### src/rtl/puf_eval_ctrl.sv
// Arbiter-PUF evaluation sequencer. For each request it walks RESP_BITS
// consecutive challenges. Each challenge is raced NUM_EVAL times through a
// settle (arbiter cleared), launch and sample cycle. The synchronized arbiter
// decisions for a challenge are majority-voted into one response bit.
module puf_eval_ctrl #(
  parameter int NUM_EVAL   = 7,
  parameter int SETTLE_CYC = 4,
  parameter int RACE_CYC   = 4,
  parameter int RESP_BITS  = 8
) (
  input  logic                 clk,
  input  logic                 rst,
  input  logic                 start,
  input  logic [7:0]           challenge,
  output logic                 busy,
  output logic                 done,
  output logic [RESP_BITS-1:0] response,
  output logic [7:0]           puf_challenge,
  output logic                 puf_launch,
  output logic                 arb_clear,
  input  logic                 arb_out
);

  localparam int BIT_W = (RESP_BITS > 1) ? $clog2(RESP_BITS) : 1;

  localparam logic [2:0] S_IDLE   = 3'd0;
  localparam logic [2:0] S_SETUP  = 3'd1;
  localparam logic [2:0] S_LAUNCH = 3'd2;
  localparam logic [2:0] S_SAMPLE = 3'd3;
  localparam logic [2:0] S_DONE   = 3'd4;

  logic [2:0]       state;
  logic [7:0]       tmr;
  logic [7:0]       ones_cnt;
  logic [7:0]       eval_cnt;
  logic [BIT_W-1:0] bit_idx;
  logic [7:0]       cur_chal;
  logic             arb_sync_p0;
  logic             arb_sync_p1;
  logic [7:0]       ones_nxt;
  logic [7:0]       eval_nxt;

  // Strict majority: more than half of the evaluations returned 1.
  function automatic logic majority(input logic [7:0] ones);
    logic [8:0] dbl;
    dbl = {ones, 1'b0};
    return dbl > 9'(NUM_EVAL);
  endfunction

  // arb_out is asynchronous to clk; only arb_sync_p1 is ever consumed.
  always_ff @(posedge clk) begin
    arb_sync_p0 <= arb_out;
    arb_sync_p1 <= arb_sync_p0;
  end

  assign ones_nxt = ones_cnt + {7'd0, arb_sync_p1};
  assign eval_nxt = eval_cnt + 8'd1;

  // Output decode straight from state so reset drops the launch at once.
  always_comb begin
    busy       = (state == S_SETUP) || (state == S_LAUNCH) || (state == S_SAMPLE);
    done       = (state == S_DONE);
    puf_launch = (state == S_LAUNCH) || (state == S_SAMPLE);
    arb_clear  = (state == S_SETUP);
  end

  // Sequencer: settle/launch timers, vote accumulation and challenge stepping.
  always_ff @(posedge clk) begin
    if (rst) begin
      state         <= S_IDLE;
      tmr           <= 8'd0;
      ones_cnt      <= 8'd0;
      eval_cnt      <= 8'd0;
      bit_idx       <= '0;
      cur_chal      <= 8'd0;
      puf_challenge <= 8'd0;
      response      <= '0;
    end else begin
      case (state)
        S_IDLE: begin
          if (start) begin
            cur_chal      <= challenge;
            puf_challenge <= challenge;
            bit_idx       <= '0;
            eval_cnt      <= 8'd0;
            ones_cnt      <= 8'd0;
            tmr           <= 8'd0;
            response      <= '0;
            state         <= S_SETUP;
          end
        end
        S_SETUP: begin
          if (tmr == 8'(SETTLE_CYC - 1)) begin
            tmr   <= 8'd0;
            state <= S_LAUNCH;
          end else begin
            tmr <= tmr + 8'd1;
          end
        end
        S_LAUNCH: begin
          if (tmr == 8'(RACE_CYC - 1)) begin
            tmr   <= 8'd0;
            state <= S_SAMPLE;
          end else begin
            tmr <= tmr + 8'd1;
          end
        end
        S_SAMPLE: begin
          if (eval_nxt < 8'(NUM_EVAL)) begin
            ones_cnt <= ones_nxt;
            eval_cnt <= eval_nxt;
            state    <= S_SETUP;
          end else begin
            response[bit_idx] <= majority(ones_nxt);
            ones_cnt          <= 8'd0;
            eval_cnt          <= 8'd0;
            cur_chal          <= cur_chal + 8'd1;
            if (bit_idx == BIT_W'(RESP_BITS - 1)) begin
              state <= S_DONE;
            end else begin
              // The displayed challenge only moves when a new bit begins.
              bit_idx       <= bit_idx + 1'b1;
              puf_challenge <= cur_chal + 8'd1;
              state         <= S_SETUP;
            end
          end
        end
        S_DONE: begin
          state <= S_IDLE;
        end
        default: begin
          state <= S_IDLE;
        end
      endcase
    end
  end

endmodule

### config.mk
export PLATFORM = ihp-sg13g2
export DESIGN_NAME = puf_eval_ctrl
export DESIGN_NICKNAME = d
export VERILOG_FILES = /design/src/rtl/puf_eval_ctrl.sv
export SDC_FILE = /design/constraint.sdc
export NUM_CORES = 1
export LEC_CHECK = 0
export BUFFER_PORTS_ARGS = -buffer_cell sg13g2_buf_2
export CAP_MARGIN = 20
export CORE_MARGIN = 20
export CORE_UTILIZATION = 55
export CTS_CLUSTER_SIZE = 6
export DETAILED_ROUTE_END_ITERATION = 7
export PLACE_DENSITY = 0.77
export REMOVE_ABC_BUFFERS = 1
export SYNTH_ARGS = -nofsm -noshare
export SYNTH_HDL_FRONTEND = slang
export SYNTH_SLANG_ARGS = --single-unit
export TNS_END_PERCENT = 30
### constraint.sdc
create_clock -name clk -period 2 [get_ports clk]
set_clock_uncertainty 0.1 [all_clocks]
set_input_delay 0.4 -clock clk [delete_from_list [all_inputs] [get_ports clk]]
set_output_delay 0.4 -clock clk [all_outputs]
set_load 0.02 [all_outputs]
==> results of run 1 <==
placed cells by master (no fill, tap or decap), drive strengths merged:
cell type  synthesis  routed
nor2              28      28
and4               3       3
a221oi             3       3
and3               4       4
nand4              6       6
nand2b            11      11
or4                3       3
or3                1       1
nand3             16      16
or2                5       5
inv               14      19
xnor2              3       3
nand3b             6       6
mux2               7       7
o21ai             29      29
nor2b              4       4
tiehi              1      51
nor4               9       9
dfrbpq            51      51
nor3              14      14
xor2               7       7
a21o               3       3
a21oi             33      33
a22oi              6       6
nand2             30      30
and2              15      15
buf               17      58
metrics by stage:
stage | setup WS, ns | instance area, um^2 | utilization [%] | power [W]
global placement | 0.480 | 5820 | 62.9 | 0.00217
CTS | 0.483 | 5980 | 64.6 | 0.00258
global route | 0.376 | 5980 | 64.6 | 0.00269
finish | 0.477 | 5980 | 64.6 | 0.00256
floorplan | 0.366 | 5410 | - | 0.00198
detailed placement | 0.430 | 5820 | 62.9 | 0.00218
layer usage:
metal	track usage (%)	vias up
Metal2	16.5	1050
Metal3	10.2	36
Metal4	0	0
Metal5	0	-
Metal1	-	1325
logic make-up after synthesis:
family                 count (synthesis)
multiplexers                           7
AND/OR/NAND/NOR                      155
buffers and inverters                 32
other                                  1
flip-flops                            51
XOR/XNOR                              10
AO/OA/AOI/OAI                         74
worst min-delay path by stage:
stage	slack [ns]	depth (start not counted)	endpoint
CTS	0.10	0	arb_sync_p1
global placement	0.09	0	arb_sync_p1
floorplan	0.08	0	arb_sync_p1
global route	0.11	0	arb_sync_p1
detailed placement	0.09	0	arb_sync_p1
finish	0.1	0	arb_sync_p1
registers in the layout, summed over array words and instances (netlist names):
signal         cells
arb_sync_p1        1
response           8
bit_idx            3
puf_challenge      8
cur_chal           8
arb_sync_p0        1
ones_cnt           8
state              3
tmr                8
eval_cnt           3
final cells by class:
| type | instances | area (um^2) | share of cell area, % |
|---|---|---|---|
| timing repair buffer | 49 | 417 | 6.98 |
| clock buffer | 9 | 131 | 2.18 |
| clock inverter | 5 | 27.2 | 0.455 |
| tie | 51 | 370 | 6.19 |
| sequential | 51 | 2500 | 41.8 |
| multi-input combinational | 246 | 2460 | 41.1 |
| inverter | 14 | 76.2 | 1.27 |
where the power goes:
part           total [W]  internal, W  switching (W)
Sequential       0.00158      0.00151      0.0000705
Combinational   0.000579     0.000222       0.000357
Clock           0.000404     0.000174       0.000230
Total            0.00256      0.00191       0.000657
==> impl_metrics.env, run 1 <==
export IMPL_setup_viol_count_final=0
export IMPL_route_detailed_vias_per_inst=5.67
export IMPL_ctsLongestPathBuffers=2
export IMPL_chipHeight_um=138
export IMPL_slew_limit_headroom_pct=85.9
export IMPL_final_hold_worst_slack_ns=0.0998
export IMPL_placeableCoreArea_mm2=0.00925
export IMPL_diode_count=0
export IMPL_synth_cell_types=38
export IMPL_floorplan_tapcells=0
export IMPL_muxShareOfSynthArea_pct=2.43
export IMPL_global_route_wire_length_before_repair_um=14400
export IMPL_synth_top_cells_by_area="dfrbpq_1, a21oi_1, o21ai_1, nand2_1, nor2_1"
export IMPL_startpoint_type="flip-flop"
export IMPL_outcome="finished, final reports clean"
export IMPL_clock_tree_from_tritoncts="done"
export IMPL_finalSetupTns_ns=0
export IMPL_layout_cell_share_with_drive_strength_beyond_1_pct=12.9
export IMPL_drtIter0Drc=162
export IMPL_cts_repair_resized=0
export IMPL_worstHoldPathType="flip-flop to flip-flop"
export IMPL_grt_antenna_before_repair=0
export IMPL_cts_num_sinks=51
export IMPL_area_growth_syn_to_layout_pct=12.8
export IMPL_yosysWarningCount=1
export IMPL_fp_dieArea_mm2=0.0191
export IMPL_critical_path_cell_chain="and2_2, a22oi_1, nor2_1, buf_1, o21ai_1, a221oi_1"
export IMPL_tritoncts_buffers=9
export IMPL_detail_route_wirelength_um=8690
export IMPL_die_width_um=138
export IMPL_globalRouteTotalUtil_pct=6.47
export IMPL_launching_point_of_the_worst_reg2reg_path="state[1]"
export IMPL_fillers=508
export IMPL_clk_pin_slew_ns=0.05
export IMPL_io_buffers=31
export IMPL_mappedNetlistArea_mm2=0.00530
export IMPL_worst_path_max_fanout=8
export IMPL_cap_viol_max_count=0
export IMPL_drv_fanout=0
export IMPL_synth_ff_type="dfrbpq_1"
export IMPL_criticalPathCategory="flip-flop to flip-flop"
export IMPL_worst_ep_required_time_ns=2.00
export IMPL_r2r_worst_path_cells=6
export IMPL_standby_leakage_power_nw=220
export IMPL_clkLatencyLatePin_ns=0.24
export IMPL_gp_routability_congestion=0.490
export IMPL_crit_path_end="cur_chal[0]"
export IMPL_report_final_slew_viol_count=0
export IMPL_grt_setup_unrepaired="no"
export IMPL_synth_top_area_cell="dfrbpq_1"
export IMPL_worst_ir_drop_vdd_mv=4.80
export IMPL_synthDominantCellAreaShare_pct=47.1
export IMPL_synth_top_cells_by_count="dfrbpq_1, a21oi_1, nand2_1"
export IMPL_yosysMostFrequentCell="dfrbpq_1"
export IMPL_wl_metal3_um=3790
export IMPL_yosys_area_share_simple_pct=27.9
export IMPL_worstPathArrival_ns=1.52
export IMPL_detailroute_via_count=2411
export IMPL_nNetsFinal=434
export IMPL_metal2_length_um=4730
export IMPL_critPathSlowestCell="dfrbpq_1"
export IMPL_metal4_length_um=168
export IMPL_placed_cells=411
export IMPL_layout_cells_non_filler=425
export IMPL_timing_rr_end="cur_chal[0]"
export IMPL_avgRoutedWirePerCell_um=20.4
export IMPL_post_synthesis_sequential_area_ratio_pct=47.1
export IMPL_dp_hpwl_um=6690
export IMPL_tightestPinTransition_ns=0.354
export IMPL_grt_ovfl_total=0
export IMPL_final_min_period_over_clock_period_pct=76.1
export IMPL_critPathCaptureType="flip-flop"
export IMPL_yosys_register_bits=51
export IMPL_timing_critical_path_slowest_cell_delay_ns=0.27
export IMPL_min_delay_start="arb_sync_p0"
export IMPL_cts_setup_buffers=0
export IMPL_route_detailed_drc=0
export IMPL_cp_launch_point="state[1]"
export IMPL_finalWorstPathRequiredPeriod_ns=1.52
export IMPL_pwr_density_cell_mw_per_mm2=429
export IMPL_critical_path_n_buffers_inverters=1
export IMPL_path_delay_family="simple AND/OR/NAND/NOR gates"
export IMPL_maximum_level_of_the_cts_h_tree=3
export IMPL_regToRegSetupSlack_ns=0.48
export IMPL_root_buffer_master="buf_4"
export IMPL_synth_compound_area_share_pct=13.4
export IMPL_detailed_routing_iterations_pass_1=4
export IMPL_achievable_frequency_mhz=657
export IMPL_placement_row_count=25
export IMPL_first_global_vias=2496
export IMPL_cells_after_synthesis=330
export IMPL_synth_avg_cell_area_um2=16.1
export IMPL_initial_core_util_pct=57.3
export IMPL_route_antenna_remaining_nets=0
export IMPL_top_level_ports=32
export IMPL_grt_start_max_net_pins=9
export IMPL_dominant_combinational_cell_family_by_area_after_synthesis="simple AND/OR/NAND/NOR gates"
export IMPL_path_depth=6
export IMPL_postCtsHoldBufs=0
export IMPL_route_top_layer_used="Metal4"
export IMPL_synth_xor_area_share_pct=2.74
export IMPL_final_hold_violation_count=0
No activity file was read; power rests on OpenSTA's default activity.
==> inputs of run 2 (changes only) <==
--- a/config.mk
+++ b/config.mk
@@ -5,13 +5,14 @@
 export SDC_FILE = /design/constraint.sdc
 export NUM_CORES = 1
 export LEC_CHECK = 0
+export ABC_AREA = 1
 export BUFFER_PORTS_ARGS = -buffer_cell sg13g2_buf_2
 export CAP_MARGIN = 20
 export CORE_MARGIN = 20
 export CORE_UTILIZATION = 55
 export CTS_CLUSTER_SIZE = 6
 export DETAILED_ROUTE_END_ITERATION = 7
-export PLACE_DENSITY = 0.77
+export PLACE_DENSITY = 0.78
 export REMOVE_ABC_BUFFERS = 1
 export SYNTH_ARGS = -nofsm -noshare
 export SYNTH_HDL_FRONTEND = slang
==> constraint.sdc (replaced) <==
create_clock -name clk -period 1.45 [get_ports clk]
set_clock_uncertainty 0.1 [all_clocks]
set_input_delay 0.29 -clock clk [delete_from_list [all_inputs] [get_ports clk]]
set_output_delay 0.29 -clock clk [all_outputs]
set_load 0.02 [all_outputs]
==> run 2 against run 1 <==
Effect of this change:
- final area decreased by 1.3%
- worst hold slack got worse by 0.054 ns
- global-route usage grew 0.28 points
- wire length is 4.5% higher
- critical endpoint is now response[0]
==> impl_metrics.env, run 2 <==
export IMPL_outcome="finished, final reports clean"
export IMPL_clk_pin_slew_ns=0.05
export IMPL_io_buffers=31
export IMPL_placement_row_count=24
export IMPL_worstHoldPathType="input port to flip-flop"
export IMPL_detailed_routing_iterations_pass_1=4
export IMPL_ctsLongestPathBuffers=2
export IMPL_multi_input_comb_area_mm2=0.00206
export IMPL_tritoncts_buffers=9
export IMPL_cap_viol_max_count=0
export IMPL_worst_ir_drop_vdd_mv=4.76
export IMPL_worstPathArrival_ns=1.38
export IMPL_route_antenna_remaining_nets=0
export IMPL_final_core_utilization_pct=69.5
export IMPL_detailroute_via_count=2553
export IMPL_p_sw_share_pct=27.2
export IMPL_seq_area_mm2=0.00251
export IMPL_finalSetupTns_ns=0
export IMPL_detail_route_wirelength_um=9080
export IMPL_standby_leakage_power_nw=182
export IMPL_p_clk_share_pct=14.4
export IMPL_layout_commonest_cell="tiehi"
export IMPL_floorplan_tapcells=0
export IMPL_area_growth_syn_to_layout_pct=21.6
export IMPL_finalWorstSetupSlack_ns=0.0745
export IMPL_sequential_share_of_power_pct=60.8
export IMPL_achievable_frequency_mhz=727
export IMPL_worst_ep_required_time_ns=1.45
export IMPL_startpoint_type="flip-flop"
export IMPL_global_route_wire_length_before_repair_um=13700
export IMPL_root_buffer_master="buf_4"
export IMPL_first_global_vias=2368
export IMPL_synth_avg_cell_area_um2=14.8
export IMPL_fp_dieArea_mm2=0.0179
export IMPL_worst_path_max_fanout=7
export IMPL_final_min_period_over_clock_period_pct=94.9
export IMPL_combinational_power_share_pct=24.8
export IMPL_diode_count=0
export IMPL_drtIter0Drc=159
export IMPL_placeableCoreArea_mm2=0.00849
export IMPL_slew_limit_headroom_pct=87.6
export IMPL_grt_setup_unrepaired="yes"
export IMPL_whs_path_depth=1
export IMPL_criticalPathCategory="flip-flop to flip-flop"
export IMPL_grt_antenna_before_repair=0
export IMPL_final_cell_mix="tiehi, nand2_1, inv_1, dfrbpq_1, a21oi_1"
export IMPL_chipHeight_um=134
export IMPL_top_level_ports=32
export IMPL_route_detailed_drc=0
export IMPL_setup_viol_count_final=0
export IMPL_initial_core_util_pct=57.2
export IMPL_post_synthesis_sequential_area_ratio_pct=51.5
export IMPL_dp_hpwl_um=6860
export IMPL_cells_after_synthesis=327
export IMPL_critPathCaptureType="flip-flop"
export IMPL_layout_cells_non_filler=446
export IMPL_finalWorstPathRequiredPeriod_ns=1.38
export IMPL_gp_routability_congestion=0.486
export IMPL_netSwitchingPower_w=0.00103
export IMPL_synth_cell_types=27
export IMPL_placement_setup_worst_slack_ns=0.0178
export IMPL_final_hold_worst_slack_ns=0.0456
export IMPL_yosysMostFrequentCell="dfrbpq_1"
export IMPL_yosys_register_bits=51
export IMPL_tightestPinTransition_ns=0.312
export IMPL_globalRouteTotalUtil_pct=6.75
export IMPL_grt_start_max_net_pins=9
export IMPL_route_detailed_vias_per_inst=5.72
export IMPL_final_hold_violation_count=0
export IMPL_synth_top_cells_by_area="dfrbpq_1, a21oi_1, nand2_1, o21ai_1, inv_1"
export IMPL_synth_top_cells_by_count="dfrbpq_1, nand2_1, a21oi_1, inv_1, o21ai_1"
export IMPL_r2r_worst_path_cells=9
export IMPL_postCtsHoldBufs=0
export IMPL_cts_num_sinks=51
export IMPL_synth_ff_type="dfrbpq_1"
export IMPL_drv_fanout=0
export IMPL_report_final_slew_viol_count=0
export IMPL_placed_cells=416
export IMPL_synthDominantCellAreaShare_pct=51.5
export IMPL_maximum_level_of_the_cts_h_tree=3
export IMPL_grt_ovfl_total=0
export IMPL_mappedNetlistArea_mm2=0.00486
export IMPL_yosysWarningCount=1
export IMPL_layout_cell_share_with_drive_strength_beyond_1_pct=18.6
export IMPL_clkLatencyLatePin_ns=0.23
export IMPL_fillers=445
export IMPL_avgRoutedWirePerCell_um=20.4
export IMPL_pwr_density_cell_mw_per_mm2=641
export IMPL_nNetsFinal=455
export IMPL_clock_tree_from_tritoncts="done"
export IMPL_die_width_um=134
export IMPL_internal_power_w=0.00275
export IMPL_synth_top_area_cell="dfrbpq_1"
## run 2: changes by cell type in the layout (fill, tap and decap cells not counted), sizes merged, moves of 6 or more
cell and change:
nand2 +30, a21oi +10, nand3b -6, and2 -14, mux2 -7, buf +13, xor2 -7, inv +33
## run 2: worst paths after layout
check | slack (ns) | end | startpoint
setup / recovery | 0.07 | response[0] | state[0]
hold / removal | 0.05 | arb_sync_p0 | arb_out
setup reg to reg | 0.07 | response[0] | state[0]
hold reg to reg | 0.12 | arb_sync_p1 | arb_sync_p0
## run 2: critical path, stage by stage, from the launching register on
cell and delay, ns:
dfrbpq_1 0.24, nand2_2 0.09, nor2_2 0.15, inv_4 0.05, nand2_2 0.06, nand2_2 0.09, buf_4 0.12, nor4_2 0.14
a22oi_1 0.12, a21oi_2 0.09
## run 2: power by group through the flow
stage,combinational (W),sequential (W),clock [W]
floorplan,0.000519,0.00235,0
CTS,0.000892,0.00230,0.000564
finish,0.000938,0.00230,0.000546
global placement,0.000860,0.00231,0
global route,0.00104,0.00231,0.000615
detailed placement,0.000884,0.00232,0
## run 2: final cells by class
cell class	instances	area share [%]
sequential	51	42.5
tie	51	6.27
multi-input combinational	221	34.8
timing repair buffer	62	9.19
clock buffer	9	2.21
clock inverter	5	0.461
inverter	47	4.58
## run 2: timing repair
| action | 4_1_cts | 5_1_grt |
|---|---|---|
| pin swaps | 1 | 12 |
| resized for setup | 1 | 14 |
| setup endpoints to repair | 1 | 11 |
| setup buffers | 0 | 16 |
## run 2: kinds of logic after synthesis
group           after synthesis  share of synthesized area (%)
xor+xnor                      3                          0.897
compound gates               89                           17.5
simple gates                129                           23.1
flops                        51                           51.5
buf+inv                      54                           6.91
other cells                   1                          0.149
## run 2: layer usage
metal	wire length [um]	part of all wire (%)	track usage, %
Metal2	5100	56	18.6
Metal5	0	0	0
Metal3	3550	39	9.59
Metal4	439	4.8	0
## run 2: metrics by stage
step	total power, W	cell area, um^2
finish	0.00378	5900
global route	0.00397	5900
CTS	0.00375	5720
detailed placement	0.00320	5560
global placement	0.00317	5560
floorplan	0.00287	5150
==> inputs of run 3 (changes only) <==
--- a/config.mk
+++ b/config.mk
@@ -12,8 +12,9 @@
 export CORE_UTILIZATION = 55
 export CTS_CLUSTER_SIZE = 6
 export DETAILED_ROUTE_END_ITERATION = 7
-export PLACE_DENSITY = 0.78
+export PLACE_DENSITY_LB_ADDON = 0.25
 export REMOVE_ABC_BUFFERS = 1
+export SKIP_CTS_REPAIR_TIMING = 1
 export SYNTH_ARGS = -nofsm -noshare
 export SYNTH_HDL_FRONTEND = slang
 export SYNTH_SLANG_ARGS = --single-unit
==> run 3 against run 2 <==
Effect of this change:
- clock-buffer cell count stayed put
- worst hold slack worse by 0.0039 ns
- sequential share of layout area is 1.1 points higher
- fmax is 1.7% lower
- highest routed layer is now Metal5
- core utilization is 1.9 points lower
- first-iteration DRC count is 21% lower
- clock power is 1% lower
- non-clock buffer count is 15 lower
- final area is 2.7% lower
- critical path type unchanged
==> impl_metrics.env, run 3 (synthesis results as in run 2) <==
export IMPL_final_hold_violation_count=0
export IMPL_layout_commonest_cell="tiehi"
export IMPL_dpl_cell_area_mm2=0.00555
export IMPL_whs_path_depth=1
export IMPL_standby_leakage_power_nw=192
export IMPL_startpoint_type="flip-flop"
export IMPL_finalWorstPathRequiredPeriod_ns=1.40
export IMPL_criticalPathCategory="flip-flop to flip-flop"
export IMPL_regToRegSetupSlack_ns=0.05
export IMPL_achievable_frequency_mhz=715
export IMPL_detail_route_wirelength_um=8620
export IMPL_worst_path_max_fanout=7
export IMPL_globalRouteTotalUtil_pct=6.72
export IMPL_die_width_um=134
export IMPL_cts_num_sinks=51
export IMPL_final_core_utilization_pct=67.6
export IMPL_fin_total_pwr_w=0.00372
export IMPL_worstHoldPathType="input port to flip-flop"
export IMPL_avgRoutedWirePerCell_um=20.0
export IMPL_io_buffers=31
export IMPL_detailed_routing_iterations_pass_1=4
export IMPL_setup_viol_count_final=0
export IMPL_fp_dieArea_mm2=0.0179
export IMPL_r2r_worst_path_cells=10
export IMPL_worst_ir_drop_vdd_mv=6.21
export IMPL_gp_routability_congestion=0.485
export IMPL_placement_row_count=24
export IMPL_final_cell_area_excluding_filler_cells_mm2=0.00574
export IMPL_root_buffer_master="buf_4"
export IMPL_layout_cell_share_with_drive_strength_beyond_1_pct=17.4
export IMPL_global_route_wire_length_before_repair_um=13400
export IMPL_worst_ep_required_time_ns=1.46
export IMPL_placed_cells=416
export IMPL_floorplan_tapcells=0
export IMPL_detailroute_via_count=2372
export IMPL_dp_hpwl_um=6850
export IMPL_chipHeight_um=134
export IMPL_route_antenna_remaining_nets=0
export IMPL_initial_core_util_pct=57.2
export IMPL_placeableCoreArea_mm2=0.00849
export IMPL_outcome="finished, final reports clean"
export IMPL_clock_tree_from_tritoncts="done"
export IMPL_first_global_vias=2255
export IMPL_layout_cells_non_filler=431
export IMPL_ctsLongestPathBuffers=2
export IMPL_maximum_level_of_the_cts_h_tree=3
export IMPL_launching_point_of_the_worst_reg2reg_path="state[2]"
export IMPL_seq_area_mm2=0.00250
export IMPL_critPathCaptureType="flip-flop"
export IMPL_area_growth_syn_to_layout_pct=18.2
export IMPL_nNetsFinal=440
export IMPL_report_final_slew_viol_count=0
export IMPL_min_delay_start="arb_out"
export IMPL_clkLatencyLatePin_ns=0.23
export IMPL_route_detailed_drc=0
export IMPL_hold_path_end="arb_sync_p0"
export IMPL_fillers=446
export IMPL_diode_count=0
export IMPL_slew_limit_headroom_pct=92.5
export IMPL_timing_rr_end="response[2]"
export IMPL_clk_pin_slew_ns=0.05
export IMPL_grt_ovfl_total=0
export IMPL_multi_input_comb_area_mm2=0.00204
export IMPL_route_detailed_vias_per_inst=5.50
export IMPL_grt_antenna_before_repair=0
export IMPL_grt_setup_unrepaired="yes"
export IMPL_final_cell_mix="tiehi, nand2_1, dfrbpq_1, inv_1, a21oi_1"
export IMPL_tritoncts_buffers=9
export IMPL_drv_fanout=0
export IMPL_worstPathArrival_ns=1.41
export IMPL_grt_start_max_net_pins=9
export IMPL_top_level_ports=32
export IMPL_drtIter0Drc=125
export IMPL_final_min_period_over_clock_period_pct=96.5
export IMPL_tightestPinTransition_ns=0.187
export IMPL_cap_viol_max_count=0
export IMPL_pwr_density_cell_mw_per_mm2=648
run 3: final cells by class:
cell class	instances	share of cell area, %
sequential	51	43.6
multi-input combinational	221	35.5
clock buffer	9	2.28
inverter	47	4.71
timing repair buffer	47	7.05
tie	51	6.45
clock inverter	5	0.474
run 3: worst max path at each step:
| stage | from | endpoint | slack [ns] | cells after the start |
|---|---|---|---|---|
| floorplan | state[1] | puf_challenge[1] | 0.06 | 9 |
| global placement | start | tmr[6] | 0.13 | 7 |
| detailed placement | state[2] | response[5] | 0.06 | 10 |
| CTS | state[2] | response[5] | 0.05 | 10 |
| global route | state[2] | response[6] | -0.01 | 10 |
| finish | state[2] | response[2] | 0.05 | 10 |
run 3: per-layer routing:
layer	GRT usage, %	vias up	wire length [um]
Metal1	-	1283	-
Metal2	18.0	1038	4750
Metal3	9.97	49	3500
Metal4	0	2	315
Metal5	0	-	47
run 3: power breakdown:
group	switching [W]	internal, W	total [W]
clock network	0.000299	0.000239	0.000538
logic	0.000598	0.000289	0.000887
registers	0.0000993	0.00219	0.00229
run 3: worst max-delay path, cell delays in order, from the launching register on:
cell,delay (ns)
dfrbpq_1,0.22
inv_2,0.06
nand2_2,0.08
nor2_2,0.08
nand2_2,0.09
nand2_2,0.08
nand2_2,0.11
buf_2,0.15
nor3_1,0.16
a22oi_1,0.09
a21oi_1,0.08
run 3: per-stage QoR:
step | TNS (ns) | hold WS [ns] | setup WS [ns]
after floorplan | 0 | 0.0836 | 0.0593
after global placement | 0 | 0.0888 | 0.128
after detailed placement | 0 | 0.0885 | 0.0624
after CTS | 0 | 0.0300 | 0.0454
after global routing | -0.0174 | 0.0104 | -0.0105
final | 0 | 0.0417 | 0.0507
